File: config.mk
export PLATFORM = asap7
export DESIGN_NAME = alu_flat
export DESIGN_NICKNAME = d
export VERILOG_FILES = /design/src/rtl/alu_if.sv /design/src/rtl/alu.sv /design/src/flat_wrapper.sv
export SDC_FILE = /design/constraint.sdc
export NUM_CORES = 1
export LEC_CHECK = 0
export ABC_AREA = 1
export BUFFER_PORTS_ARGS = -buffer_cell BUFx2_ASAP7_75t_R
export CAP_MARGIN = 40
export CELL_PAD_IN_SITES_DETAIL_PLACEMENT = 1
export CELL_PAD_IN_SITES_GLOBAL_PLACEMENT = 2
export CORE_MARGIN = 1
export CORE_UTILIZATION = 40
export CORNER = BC
export CTS_CLUSTER_SIZE = 20
export DETAILED_ROUTE_END_ITERATION = 6
export PLACE_DENSITY = 0.9
export SYNTH_ARGS = -nofsm -noshare
export SYNTH_HDL_FRONTEND = slang
export SYNTH_SLANG_ARGS = --single-unit
File: constraint.sdc
# times in ps, capacitances in fF
create_clock -name clk -period 880 [get_ports clk]
set_input_delay 88 -clock clk [delete_from_list [all_inputs] [get_ports clk]]
set_output_delay 88 -clock clk [all_outputs]
set_load 2 [all_outputs]
File: src/rtl/alu_if.sv
// Operand/opcode and result bundle for the registered 16-bit ALU.
// There is no handshake: the master drives operation/in1/in2 every cycle, the slave registers a result every cycle.
interface alu_if;
  logic [3:0]  operation;
  logic [15:0] in1;
  logic [15:0] in2;
  logic [15:0] rd;
  logic        carry;
  logic        eq;
  logic        neg;

  modport master (
    output operation, in1, in2,
    input  rd, carry, eq, neg
  );

  modport slave (
    input  operation, in1, in2,
    output rd, carry, eq, neg
  );
endinterface

File: src/rtl/alu.sv
// 16-bit registered integer ALU: result and carry/eq/neg flags update one clk edge after inputs are sampled.
module alu (
  input  logic  clk,
  input  logic  rst,
  alu_if.slave  bus
);
  localparam logic [3:0] OP_ADD = 4'b0001;
  localparam logic [3:0] OP_SUB = 4'b0010;
  localparam logic [3:0] OP_AND = 4'b0011;
  localparam logic [3:0] OP_OR  = 4'b0100;
  localparam logic [3:0] OP_XOR = 4'b0101;
  localparam logic [3:0] OP_NOT = 4'b0110;
  localparam logic [3:0] OP_SHL = 4'b0111;
  localparam logic [3:0] OP_SHR = 4'b1000;
  localparam logic [3:0] OP_SRA = 4'b1001;
  localparam logic [3:0] OP_ROL = 4'b1010;
  localparam logic [3:0] OP_ROR = 4'b1011;
  localparam logic [3:0] OP_MUL = 4'b1100;

  logic [3:0]  sh;
  logic [16:0] sum17;
  logic [16:0] diff17;
  logic [31:0] shl_w;
  logic [31:0] shr_w;
  logic [31:0] sra_w;
  logic [31:0] rol_w;
  logic [31:0] ror_w;
  logic [31:0] prod;
  logic [15:0] rd_next;
  logic        carry_next;

  assign sh     = bus.in2[3:0];
  assign sum17  = {1'b0, bus.in1} + {1'b0, bus.in2};
  assign diff17 = {1'b0, bus.in1} - {1'b0, bus.in2};
  assign prod   = bus.in1 * bus.in2;

  // Widened shifts keep the shifted-out bit in a fixed position (bit 16 or bit 15),
  // which also yields carry=0 for a shift amount of zero.
  assign shl_w = {16'h0000, bus.in1} << sh;
  assign shr_w = {bus.in1, 16'h0000} >> sh;
  assign sra_w = $signed({bus.in1, 16'h0000}) >>> sh;
  assign rol_w = {bus.in1, bus.in1} << sh;
  assign ror_w = {bus.in1, bus.in1} >> sh;

  always_comb begin
    rd_next    = 16'h0000;
    carry_next = 1'b0;
    case (bus.operation)
      OP_ADD: {carry_next, rd_next} = sum17;
      OP_SUB: {carry_next, rd_next} = diff17;
      OP_AND: rd_next = bus.in1 & bus.in2;
      OP_OR:  rd_next = bus.in1 | bus.in2;
      OP_XOR: rd_next = bus.in1 ^ bus.in2;
      OP_NOT: rd_next = ~bus.in1;
      OP_SHL: begin
        rd_next    = shl_w[15:0];
        carry_next = shl_w[16];
      end
      OP_SHR: begin
        rd_next    = shr_w[31:16];
        carry_next = shr_w[15];
      end
      OP_SRA: begin
        rd_next    = sra_w[31:16];
        carry_next = sra_w[15];
      end
      OP_ROL: begin
        rd_next    = rol_w[31:16];
        carry_next = (sh != 4'd0) & rol_w[16];
      end
      OP_ROR: begin
        rd_next    = ror_w[15:0];
        carry_next = (sh != 4'd0) & ror_w[15];
      end
      OP_MUL: begin
        rd_next    = prod[15:0];
        carry_next = |prod[31:16];
      end
      default: begin
        rd_next    = 16'h0000;
        carry_next = 1'b0;
      end
    endcase
  end

  always_ff @(posedge clk) begin
    if (rst) begin
      bus.rd    <= 16'h0000;
      bus.carry <= 1'b0;
      bus.eq    <= 1'b0;
      bus.neg   <= 1'b0;
    end else begin
      bus.rd    <= rd_next;
      bus.carry <= carry_next;
      bus.eq    <= (bus.in1 == bus.in2);
      bus.neg   <= rd_next[15];
    end
  end
endmodule

File: src/flat_wrapper.sv
// flat-port wrapper written by rule: the top's interface ports become plain ports
module alu_flat 
  (clk, rst, bus_operation, bus_in1, bus_in2, bus_rd, bus_carry, bus_eq, bus_neg);
  alu_if bus_i ();
  input  logic clk;
  input  logic rst;
  input wire logic [$bits(bus_i.operation)-1:0] bus_operation;
  input wire logic [$bits(bus_i.in1)-1:0] bus_in1;
  input wire logic [$bits(bus_i.in2)-1:0] bus_in2;
  output wire logic [$bits(bus_i.rd)-1:0] bus_rd;
  output wire logic [$bits(bus_i.carry)-1:0] bus_carry;
  output wire logic [$bits(bus_i.eq)-1:0] bus_eq;
  output wire logic [$bits(bus_i.neg)-1:0] bus_neg;
  assign bus_i.operation = bus_operation;
  assign bus_i.in1 = bus_in1;
  assign bus_i.in2 = bus_in2;
  assign bus_rd = bus_i.rd;
  assign bus_carry = bus_i.carry;
  assign bus_eq = bus_i.eq;
  assign bus_neg = bus_i.neg;
  alu u_core (.clk(clk), .rst(rst), .bus(bus_i));
endmodule
==> tab_implementation.tex, run 1 <==
\begin{tabular}{lr}
\hline
Metric & Value \\
\hline
\multicolumn{2}{l}{\textbf{Run status}} \\
Run status & finished clean \\
\multicolumn{2}{l}{\textbf{Timing}} \\
Final max-slew violation count & 0 \\
Setup total negative slack & 0 ps \\
Maximum clock frequency & approximately 1500 MHz \\
Setup repair after global routing missed its margin & false \\
Final period util & 77.2\% \\
Final worst path period need & 679 ps \\
Hold Fails Final Rpt & 0 \\
Least-Margin Pin Slew & 175 ps \\
Worst slew margin & between 40\% and 50\% \\
Finish-stage setup viols & 0 \\
\multicolumn{2}{l}{\textbf{Route}} \\
Iteration-0 DRC Markers & around 280 \\
Via count & approximately 17,000 \\
Detailed-routing iteration count for the pre-antenna-repair pass & 4 \\
Antenna Nets Post-Route & 0 \\
Final Routed Wirelength & between 5 and 6 mm \\
WL per Instance & 2.62 um \\
Mean number of vias per cell & $\sim$7.5 \\
Residual DRC count & 0 \\
\multicolumn{2}{l}{\textbf{Placement}} \\
HPWL after detailed placement & $\sim$4.9 mm \\
Port Buffers & 56 \\
RePlAce Congestion & 0.667 \\
\multicolumn{2}{l}{\textbf{Die}} \\
Die Y & roughly 25 um \\
Placeable core region & roughly 520 um\^{}2 \\
Full die area & 617 um\^{}2 \\
Ports placed on the boundary & 57 \\
Starting density of the core & 40.4\% \\
Row count & 84 \\
Die outline width & approximately 25 um \\
\multicolumn{2}{l}{\textbf{Setup path}} \\
Gate family responsible for the most delay along the worst path & adder cells \\
Worst stage delay on the critical path & roughly 45 ps \\
Worst endpoint data arrival time & 706 ps \\
CP Class & primary input to flop \\
Startpoint class of the critical path & primary input \\
Worst endpoint required time & 907 ps \\
CP max stage cell & BUFx3\_ASAP7\_75t\_R \\
Critical path fanouts, max & 43 \\
CP bufs+invs & 7 \\
Critical Path End Type & flop \\
\multicolumn{2}{l}{\textbf{Yosys}} \\
Largest family of logic cells by synthesized area & simple AND/OR/NAND/NOR gates \\
XOR/XNOR Fraction of Synth Area & 8.70\% \\
Net count of the mapped netlist & between 2,000 and 2,500 \\
Synthesized-area fraction occupied by ao, oa, aoi and oai cells & 23.3\% \\
Mean instance size in the synthesized netlist & 0.0984 um\^{}2 \\
Most used standard cells in the synthesized netlist & INVx1\_ASAP7\_75t\_R (462), AND2x2\_ASAP7\_75t\_R (352), AO21x1\_ASAP7\_75t\_R (197), FAx1\_ASAP7\_75t\_R (187), NOR2x1\_ASAP7\_75t\_R (168) \\
Post-synth ARST share & 0\% \\
Cell types with the largest area share after synthesis & FAx1\_ASAP7\_75t\_R (18\%), AND2x2\_ASAP7\_75t\_R (15\%), INVx1\_ASAP7\_75t\_R (9.7\%) \\
Most common cell in the netlist & INVx1\_ASAP7\_75t\_R \\
Unique masters post-synth & between 40 and 50 \\
Sequential-to-total area share from yosys stat & between 2 and 3\% \\
\#FFs+latches synth & 18 \\
Summed instance area of the synthesized netlist & $\sim$210 um\^{}2 \\
Leading area contributor after synthesis & FAx1\_ASAP7\_75t\_R \\
Adder-cell area share of the yosys netlist & roughly 18\% \\
Yosys top cell area share & 18.3\% \\
Number of warning messages in the yosys log & 1 \\
Simple-gate portion of the synthesized area & 33.3\% \\
Most used flip-flop cell after synthesis & DFFHQNx1\_ASAP7\_75t\_R \\
Number of cells produced by synthesis & roughly 2,100 \\
\multicolumn{2}{l}{\textbf{Clock tree}} \\
CTS H-tree lvls & 1 \\
CTS tree & done \\
Hold bufs inserted after CTS & 0 \\
CTS Sinks & 18 \\
Number of gates resized after cts & 0 \\
Deepest clock path buffer count & 2 \\
Post-CTS setup buffer count & 0 \\
Clock buffers created by TritonCTS & 3 \\
Root buf cell & BUFx8\_ASAP7\_75t\_R \\
Clk pin slew, worst setup/hold paths & approximately 14 ps \\
\multicolumn{2}{l}{\textbf{Job}} \\
Max capacitance violation total & 0 \\
\multicolumn{2}{l}{\textbf{Global routing}} \\
Via count of the first global-routing pass & around 16,000 \\
Congestion Overflow GR & 0 \\
Global-route wire length before repair & around 9 mm \\
Maximum number of pins on one net before global-route repair & 51 \\
Overall global routing resource usage & about 12\% \\
\multicolumn{2}{l}{\textbf{Power and ir drop}} \\
Leakage dissipation & approximately 0.15 uW \\
Worst IR drop on VDD & about 6.7 mV \\
Total power divided by cell area & around 12,000 nW/um\^{}2 \\
\multicolumn{2}{l}{\textbf{Worst hold path}} \\
Worst hold path class & primary input to flop \\
\multicolumn{2}{l}{\textbf{Cells and area}} \\
Area Overhead vs Synth & 1.09\% \\
Total Nets Final & 2,307 \\
Ratio of cells with drive above 1 in the final layout & 29.5\% \\
End-of-flow core utilization & between 40 and 50\% \\
Antenna diode instance count & 0 \\
\hline
\end{tabular}
==> area by class of cell <==
cell class,count,area (um^2)
Multi-Input combinational cell,1531,175
Timing Repair Buffer,62,4.78
Tap cell,168,4.90
Inverter,466,20.5
Fill cell,3683,306
Clock buffer,4,0.642
Sequential cell,18,5.25
==> kinds of logic after synthesis <==
kind of cell	after synthesis
flops	18
simple gates	765
compound gates	463
buf+inv	572
fa+ha+maj	190
xor+xnor	113
==> registers in the layout, summed over array words and instances (netlist names) <==
signal,flops
u_core.bus.rd,15
u_core.bus.neg,1
u_core.bus.eq,1
u_core.bus.carry,1
==> worst paths after layout <==
path / start / endpoint / slack, ps / cells past startpoint
setup / recovery: bus_in2[3] / u_core.bus.carry / 201 / 28
hold / removal: rst / u_core.bus.carry / 79 / 3
==> cell usage in the layout (no fill, tap or decap), types with 5 or more instances in the layout <==
cell type | Yosys | layout
AND2x2_ASAP7_75t_R | 352 | 352
AND3x1_ASAP7_75t_R | 34 | 34
AND4x1_ASAP7_75t_R | 5 | 5
AND5x1_ASAP7_75t_R | 12 | 12
AO21x1_ASAP7_75t_R | 197 | 197
AO221x1_ASAP7_75t_R | 6 | 6
AO32x1_ASAP7_75t_R | 23 | 23
AOI21x1_ASAP7_75t_R | 81 | 81
AOI22x1_ASAP7_75t_R | 17 | 17
BUFx2_ASAP7_75t_R | 98 | 56
BUFx3_ASAP7_75t_R | 4 | 5
DFFHQNx1_ASAP7_75t_R | 18 | 18
FAx1_ASAP7_75t_R | 187 | 187
INVx1_ASAP7_75t_R | 462 | 462
NAND2x1_ASAP7_75t_R | 143 | 143
NAND2x2_ASAP7_75t_R | 7 | 7
NAND3x1_ASAP7_75t_R | 15 | 15
NOR2x1_ASAP7_75t_R | 168 | 168
OA211x2_ASAP7_75t_R | 14 | 14
OA21x2_ASAP7_75t_R | 47 | 47
OAI21x1_ASAP7_75t_R | 67 | 67
OR2x2_ASAP7_75t_R | 5 | 5
OR4x1_ASAP7_75t_R | 8 | 8
OR5x1_ASAP7_75t_R | 6 | 6
XNOR2x2_ASAP7_75t_R | 11 | 11
XOR2x2_ASAP7_75t_R | 100 | 100
==> report_power, final <==
part,switching [uW],internal [uW]
combinational,1440,1080
clock,13.2,18.2
sequential,0.860,35.7
total,1460,1130
==> routing by layer <==
metal  up-vias  GRT usage, %  routed length [um]
M7           -             0                   0
M6           0             0                   0
M5           0         0.812                  64
M4          53          2.62                 684
M3        1041          24.5                2960
M2        9801          27.8                2180
M1        6038             -                   -
==> stage by stage <==
| step | setup slack (ps) | std cells | total power, uW | hold WS, ps | instance area (um^2) |
|---|---|---|---|---|---|
| 3_5_place_dp | 165 | 2245 | 2560 | 118 | 210 |
| 4_1_cts | 206 | 2249 | 2600 | 78.1 | 211 |
| 2_1_floorplan | 164 | 2121 | 2360 | 92.8 | 209 |
| 6_report | 201 | 2249 | 2590 | 78.7 | 211 |
| 3_3_place_gp | 179 | 2244 | 2530 | 117 | 210 |
| 5_1_grt | 172 | 2249 | 2710 | 79.2 | 211 |
(Power assumes the default switching activity.)
==> run 2, diff against run 1 <==
--- a/config.mk
+++ b/config.mk
@@ -5,17 +5,17 @@
 export SDC_FILE = /design/constraint.sdc
 export NUM_CORES = 1
 export LEC_CHECK = 0
-export ABC_AREA = 1
+export ABC_AREA = 0
 export BUFFER_PORTS_ARGS = -buffer_cell BUFx2_ASAP7_75t_R
 export CAP_MARGIN = 40
 export CELL_PAD_IN_SITES_DETAIL_PLACEMENT = 1
 export CELL_PAD_IN_SITES_GLOBAL_PLACEMENT = 2
 export CORE_MARGIN = 1
-export CORE_UTILIZATION = 40
+export CORE_UTILIZATION = 37
 export CORNER = BC
 export CTS_CLUSTER_SIZE = 20
 export DETAILED_ROUTE_END_ITERATION = 6
-export PLACE_DENSITY = 0.9
+export PLACE_DENSITY = 0.87
 export SYNTH_ARGS = -nofsm -noshare
 export SYNTH_HDL_FRONTEND = slang
 export SYNTH_SLANG_ARGS = --single-unit
==> constraint.sdc (replaced) <==
# times in ps, capacitances in fF
create_clock -name clk -period 600 [get_ports clk]
set_input_delay 60 -clock clk [delete_from_list [all_inputs] [get_ports clk]]
set_output_delay 60 -clock clk [all_outputs]
set_load 2 [all_outputs]
==> run 2 against run 1 <==
  * The run now ends with setup timing unresolved
  * Clock power grew 45%
  * First-iteration DRC count grew 35%
  * Global-route usage grew 0.087 points
  * Area after synthesis shrank 0.31%
  * Total power grew 84%
  * Setup slack lost 230 ps
  * Critical path depth shrank 3
  * Non-clock buffer count grew 268
  * Synthesized cell count shrank 5.8%
  * Critical endpoint unchanged
==> tab_implementation.tex, run 2 <==
\begin{tabular}{lr}
\hline
Metric & Value \\
\hline
\multicolumn{2}{l}{\textbf{Timing}} \\
Finish-stage setup viols & 1 \\
Worst hold slack & around 49 ps \\
PnR worst setup slack & -24.6 ps \\
Final worst path period need & about 620 ps \\
Final max-slew violation count & 0 \\
Final period util & 104\% \\
Maximum clock frequency & roughly 1600 MHz \\
Hold Fails Final Rpt & 0 \\
Least-Margin Pin Slew & 162 ps \\
Worst slew margin & around 49\% \\
Setup repair after global routing missed its margin & true \\
\multicolumn{2}{l}{\textbf{Die}} \\
Full die area & around 660 um\^{}2 \\
Ports placed on the boundary & between 50 and 60 \\
Row count & slightly below 90 \\
Starting density of the core & 37.5\% \\
Placeable core region & between 500 and 600 um\^{}2 \\
Die outline width & around 26 um \\
Die Y & 25.7 um \\
\multicolumn{2}{l}{\textbf{Setup path}} \\
Critical Path End Type & flop \\
Worst endpoint required time & $\sim$630 ps \\
Critical path fanouts, max & 14 \\
Worst endpoint data arrival time & between 600 and 700 ps \\
CP Class & primary input to flop \\
Startpoint class of the critical path & primary input \\
\multicolumn{2}{l}{\textbf{Cells and area}} \\
Area Overhead vs Synth & 12.8\% \\
Total non-filler cell area in the finished layout & between 200 and 250 um\^{}2 \\
Most common cell after layout, fill and taps aside & INVx1\_ASAP7\_75t\_R \\
Most frequent cells in the layout & INVx1\_ASAP7\_75t\_R (389), AND2x2\_ASAP7\_75t\_R (297), BUFx3\_ASAP7\_75t\_R (253) \\
Flip-flop count of the largest register after layout & 15 \\
Total Nets Final & 2,429 \\
Ratio of cells with drive above 1 in the final layout & 48.2\% \\
Register name with the most flops & u\_core.bus.rd \\
Antenna diode instance count & 0 \\
End-of-flow core utilization & between 40\% and 50\% \\
\multicolumn{2}{l}{\textbf{Yosys}} \\
Largest family of logic cells by synthesized area & simple AND/OR/NAND/NOR gates \\
Cell types with the largest area share after synthesis & FAx1\_ASAP7\_75t\_R (18\%), AND2x2\_ASAP7\_75t\_R (13\%), XNOR2x2\_ASAP7\_75t\_R (8.3\%) \\
Most common cell in the netlist & INVx1\_ASAP7\_75t\_R \\
Sequential-to-total area share from yosys stat & 2.52\% \\
Yosys top cell area share & a little under a fifth \\
\#FFs+latches synth & 18 \\
XOR/XNOR Fraction of Synth Area & around 12\% \\
Unique masters post-synth & 43 \\
Net count of the mapped netlist & between 2,000 and 2,500 \\
Summed instance area of the synthesized netlist & between 200 and 250 um\^{}2 \\
Leading area contributor after synthesis & FAx1\_ASAP7\_75t\_R \\
Adder-cell area share of the yosys netlist & between 20\% and 30\% \\
Post-synth ARST share & 0\% \\
Number of cells produced by synthesis & between 1,500 and 2,000 \\
Mean instance size in the synthesized netlist & 0.104 um\^{}2 \\
Most used standard cells in the synthesized netlist & INVx1\_ASAP7\_75t\_R (389), AND2x2\_ASAP7\_75t\_R (300), FAx1\_ASAP7\_75t\_R (187), AO21x1\_ASAP7\_75t\_R (128), BUFx2\_ASAP7\_75t\_R (125) \\
Synthesized-area fraction occupied by ao, oa, aoi and oai cells & about 22\% \\
Simple-gate portion of the synthesized area & 27.7\% \\
Number of warning messages in the yosys log & 1 \\
Most used flip-flop cell after synthesis & DFFHQNx1\_ASAP7\_75t\_R \\
\multicolumn{2}{l}{\textbf{Clock tree}} \\
Clock buffers created by TritonCTS & 3 \\
CTS tree & done \\
Root buf cell & BUFx8\_ASAP7\_75t\_R \\
Deepest clock path buffer count & 2 \\
CTS H-tree lvls & 1 \\
Clk pin slew, worst setup/hold paths & about 13 ps \\
CTS Sinks & 18 \\
\multicolumn{2}{l}{\textbf{Run status}} \\
Run status & complete, but fails checks \\
Failing checks & setup timing \\
\multicolumn{2}{l}{\textbf{Job}} \\
Max capacitance violation total & 0 \\
\multicolumn{2}{l}{\textbf{Power and ir drop}} \\
Leakage dissipation & 0.179 uW \\
Worst IR drop on VDD & roughly 13 mV \\
Total power divided by cell area & 20,300 nW/um\^{}2 \\
\multicolumn{2}{l}{\textbf{Route}} \\
Mean number of vias per cell & around 7.6 \\
Via count & 18,000 \\
Detailed-routing iteration count for the pre-antenna-repair pass & 4 \\
WL per Instance & 2.72 um \\
Residual DRC count & 0 \\
Iteration-0 DRC Markers & about 380 \\
Final Routed Wirelength & 6.46 mm \\
Antenna Nets Post-Route & 0 \\
\multicolumn{2}{l}{\textbf{Placement}} \\
DP Area & $\sim$230 um\^{}2 \\
RePlAce Congestion & $\sim$0.67 \\
Worst slack after detailed placement & -84.0 ps \\
Port Buffers & between 50 and 60 \\
HPWL after detailed placement & roughly 5.5 mm \\
\multicolumn{2}{l}{\textbf{Global routing}} \\
Overall global routing resource usage & between 10\% and 20\% \\
Congestion Overflow GR & 0 \\
Global-route wire length before repair & 9.76 mm \\
Via count of the first global-routing pass & about 17,000 \\
Maximum number of pins on one net before global-route repair & a little over 60 \\
\multicolumn{2}{l}{\textbf{Worst hold path}} \\
Worst hold path class & primary input to flop \\
\hline
\end{tabular}
==> run 2: final timing paths <==
kind / endpoint / depth (start not counted) / slack, ps / start
setup / recovery: u_core.bus.carry / 25 / -25 / bus_in2[13]
hold / removal: u_core.bus.eq / 3 / 49 / rst
==> run 2: timing repair <==
item | 4_1_cts | 5_1_grt
setup buffers | 13 | 11
pin swaps | 25 | 53
resized for setup | 20 | 13
hold buffers | 0 | 0
setup endpoints to repair | 1 | 1
==> run 2: logic make-up after synthesis <==
group	after synthesis
adder cells (fa/ha/maj)	249
flip-flops	18
AO/OA/AOI/OAI	407
AND/OR/NAND/NOR	644
buffers and inverters	519
XOR/XNOR	161
==> run 2: final cells by class <==
class	instances	area (um^2)
fillers	3852	321
multi-input cells	1461	177
repair buffers	330	30.2
inverters	390	17.1
flip-flops and latches	18	5.25
well taps	174	5.07
clock buffers	4	0.642
==> run 2: metal layers <==
metal  part of all wire [%]  routed length [um]  up-vias  GRT usage (%)
M7                        0                   0        -              0
M6                    0.015                   1        0              0
M5                      1.7                 113        2           1.38
M4                       13                 855       88           3.24
M3                       49                3200     1251           24.5
M2                       35                2290    10300           27.1
M1                        -                   -     6402              -
==> run 2: power breakdown <==
part           internal, uW  total, uW  switching [uW]
logic                  2620       4660            2040
registers              54.7       56.3            1.64
clock network          26.7       45.6            18.9
==> run 2: worst max-delay path, stage by stage <==
cell                 delay, ps
BUFx2_ASAP7_75t_R           24
AND2x2_ASAP7_75t_R          27
XNOR2x2_ASAP7_75t_R         22
XNOR2x2_ASAP7_75t_R         27
FAx1_ASAP7_75t_R            30
INVx1_ASAP7_75t_R           15
FAx1_ASAP7_75t_R            31
INVx1_ASAP7_75t_R           13
FAx1_ASAP7_75t_R            29
INVx1_ASAP7_75t_R           14
FAx1_ASAP7_75t_R            31
INVx1_ASAP7_75t_R           14
FAx1_ASAP7_75t_R            36
BUFx3_ASAP7_75t_R           18
XNOR2x2_ASAP7_75t_R         29
OR4x1_ASAP7_75t_R           24
AO21x1_ASAP7_75t_R          15
OA211x2_ASAP7_75t_R         28
OA21x2_ASAP7_75t_R          24
OA21x2_ASAP7_75t_R          24
XNOR2x1_ASAP7_75t_R         17
OR4x1_ASAP7_75t_R           23
OR5x1_ASAP7_75t_R           26
OR5x1_ASAP7_75t_R           32
AND2x4_ASAP7_75t_R          16
==> run 2: per-stage QoR <==
step / total power, uW / TNS, ps / instances
3_5_place_dp: 4540 / -99.8 / 2347
4_1_cts: 4700 / -28.2 / 2364
2_1_floorplan: 3390 / -105 / 1998
3_3_place_gp: 4490 / -93.1 / 2347
6_report: 4760 / -24.6 / 2377
5_1_grt: 4930 / -44.0 / 2377
==> run 3, diff against run 2 <==
--- a/config.mk
+++ b/config.mk
@@ -15,6 +15,7 @@
 export CORNER = BC
 export CTS_CLUSTER_SIZE = 20
 export DETAILED_ROUTE_END_ITERATION = 6
+export GPL_TIMING_DRIVEN = 0
 export PLACE_DENSITY = 0.87
 export SYNTH_ARGS = -nofsm -noshare
 export SYNTH_HDL_FRONTEND = slang
==> run 3 against run 2 <==
  * Via count grew 2.6%
  * Die area stayed put
  * Global-route usage up 1.3 points
  * Maximum frequency shrank 5.6%
  * Sequential share of layout area hardly changed
  * Highest routed layer unchanged
  * Wire length is 12% higher
  * Critical path type unchanged
  * The run still ends with setup timing unresolved
  * Sequential cell count unchanged
  * Largest cell class unchanged
  * Non-clock buffer count fell by 62
  * Total power fell by 7.4%
  * Design area increased by 0.26%
  * Sequential power is essentially flat
==> tab_implementation.tex, run 3 (synthesis results as in run 2) <==
\begin{tabular}{lr}
\hline
Metric & Value \\
\hline
\multicolumn{2}{l}{\textbf{Global routing}} \\
Congestion Overflow GR & 0 \\
Global-route wire length before repair & between 10 and 15 mm \\
Via count of the first global-routing pass & between 15,000 and 20,000 \\
Maximum number of pins on one net before global-route repair & 20 \\
Overall global routing resource usage & 12.9\% \\
\multicolumn{2}{l}{\textbf{Clock tree}} \\
CTS H-tree lvls & 1 \\
Hold bufs inserted after CTS & 0 \\
CTS tree & done \\
Clock buffers created by TritonCTS & 3 \\
Deepest clock path buffer count & 2 \\
CTS Sinks & 18 \\
Clk pin slew, worst setup/hold paths & around 12 ps \\
Root buf cell & BUFx8\_ASAP7\_75t\_R \\
\multicolumn{2}{l}{\textbf{Placement}} \\
RePlAce Congestion & roughly 0.66 \\
HPWL after detailed placement & 5.92 mm \\
Port Buffers & 42 \\
Worst slack after detailed placement & -196 ps \\
\multicolumn{2}{l}{\textbf{Cells and area}} \\
Flip-flop count of the largest register after layout & 15 \\
Register name with the most flops & u\_core.bus.rd \\
Total Nets Final & 2,367 \\
Ratio of cells with drive above 1 in the final layout & between 40 and 50\% \\
Area Overhead vs Synth & 13.1\% \\
Fill cell total of the finished layout & 3,771 \\
Most common cell after layout, fill and taps aside & INVx1\_ASAP7\_75t\_R \\
Antenna diode instance count & 0 \\
Most frequent cells in the layout & INVx1\_ASAP7\_75t\_R (389), AND2x2\_ASAP7\_75t\_R (273), FAx1\_ASAP7\_75t\_R (187) \\
End-of-flow core utilization & a little over two fifths \\
\multicolumn{2}{l}{\textbf{Route}} \\
Antenna Nets Post-Route & 0 \\
Via count & $\sim$19,000 \\
Final Routed Wirelength & 7.23 mm \\
Detailed-routing iteration count for the pre-antenna-repair pass & 5 \\
Residual DRC count & 0 \\
WL per Instance & 3.12 um \\
Iteration-0 DRC Markers & between 400 and 500 \\
Mean number of vias per cell & approximately 8.0 \\
\multicolumn{2}{l}{\textbf{Setup path}} \\
Critical path fanouts, max & 11 \\
Startpoint class of the critical path & primary input \\
CP max stage cell & FAx1\_ASAP7\_75t\_R \\
Worst stage delay on the critical path & 39 ps \\
Stages on the worst setup path & 30 \\
Worst setup startpoint & bus\_in1[1] \\
Critical Path End Type & flop \\
Worst endpoint required time & approximately 630 ps \\
CP bufs+invs & 9 \\
CP Class & primary input to flop \\
Capture point of the worst path & u\_core.bus.carry \\
Worst endpoint data arrival time & between 600 and 700 ps \\
Gate family responsible for the most delay along the worst path & simple AND/OR/NAND/NOR gates \\
\multicolumn{2}{l}{\textbf{Timing}} \\
Final period util & 110\% \\
Finish-stage setup viols & 1 \\
Setup repair after global routing missed its margin & true \\
Maximum clock frequency & 1510 MHz \\
Hold Fails Final Rpt & 0 \\
Least-Margin Pin Slew & roughly 100 ps \\
Final max-slew violation count & 0 \\
Setup total negative slack & -61.7 ps \\
Final worst path period need & $\sim$660 ps \\
PnR worst setup slack & -61.7 ps \\
Worst slew margin & approximately two thirds \\
\multicolumn{2}{l}{\textbf{Die}} \\
Full die area & $\sim$660 um\^{}2 \\
Starting density of the core & a little under two fifths \\
Placeable core region & around 560 um\^{}2 \\
Row count & 87 \\
Ports placed on the boundary & 57 \\
Die Y & between 20 and 30 um \\
Die outline width & approximately 26 um \\
\multicolumn{2}{l}{\textbf{Run status}} \\
Failing checks & setup timing \\
Run status & complete, but fails checks \\
\multicolumn{2}{l}{\textbf{Job}} \\
Max capacitance violation total & 0 \\
\multicolumn{2}{l}{\textbf{Power and ir drop}} \\
Total power divided by cell area & between 15,000 and 20,000 nW/um\^{}2 \\
Pwr Total & between 4000 and 5000 uW \\
Leakage dissipation & about 0.18 uW \\
Worst IR drop on VDD & approximately 12 mV \\
\multicolumn{2}{l}{\textbf{Worst hold path}} \\
Number of stages on the worst hold path & 3 \\
Worst hold path class & primary input to flop \\
\hline
\end{tabular}
run 3: cell count changes in the layout (fill, tap and decap cells not counted), sizes merged:
cell  previous run  this run
BUF            334       272
run 3: where the power goes:
group | leakage, uW | switching (uW) | internal, uW
Combinational | 0.177 | 2010 | 2300
Clock | 0.000544 | 16.2 | 26.7
Sequential | 0.00293 | 1.58 | 54.7
run 3: metal layers:
layer  wire, um  part of all wire [%]  track usage [%]
M2         2480                    34             29.5
M3         3550                    49             27.0
M4          997                    14             4.03
M5          201                   2.8             2.00
M6           10                  0.14           0.0375
M7            0                     0                0
run 3: worst min-delay path by stage:
stage	startpoint	endpoint	slack, ps
6_report	rst	u_core.bus.eq	48
5_1_grt	rst	u_core.bus.eq	49
4_1_cts	rst	u_core.bus.eq	49
3_5_place_dp	rst	u_core.bus.eq	86
3_3_place_gp	rst	u_core.bus.eq	86
2_1_floorplan	rst	u_core.bus.eq	65
run 3: worst min-delay path: cells and delay by family:
family / cells / cell delay [ps]
buffers and inverters: 2 / 19
AND/OR/NAND/NOR: 1 / 14
run 3: cell type report:
cell class | instances | area [um^2] | area share [%]
tap | 174 | 5.07 | 2.16
inverter | 390 | 17.1 | 7.26
buffer | 108 | 14.3 | 6.06
timing repair buffer | 160 | 15.0 | 6.35
sequential | 18 | 5.25 | 2.23
clock buffer | 4 | 0.642 | 0.272
multi-input combinational | 1461 | 178 | 75.7
run 3: timing repair:
item,CTS,global route
endpoints found under the setup margin,8,1
pin swaps,85,49
resized for setup,229,12
cloned,9,0
setup buffers,95,14
run 3: metrics by stage:
stage                     std cells  area (um^2)  hold slack (ps)
after floorplan                1998          210             65.0
after global placement         2214          218             85.7
after detailed placement       2214          218             85.7
after CTS                      2301          234             48.9
after global routing           2315          235             48.8
final                          2315          235             47.8
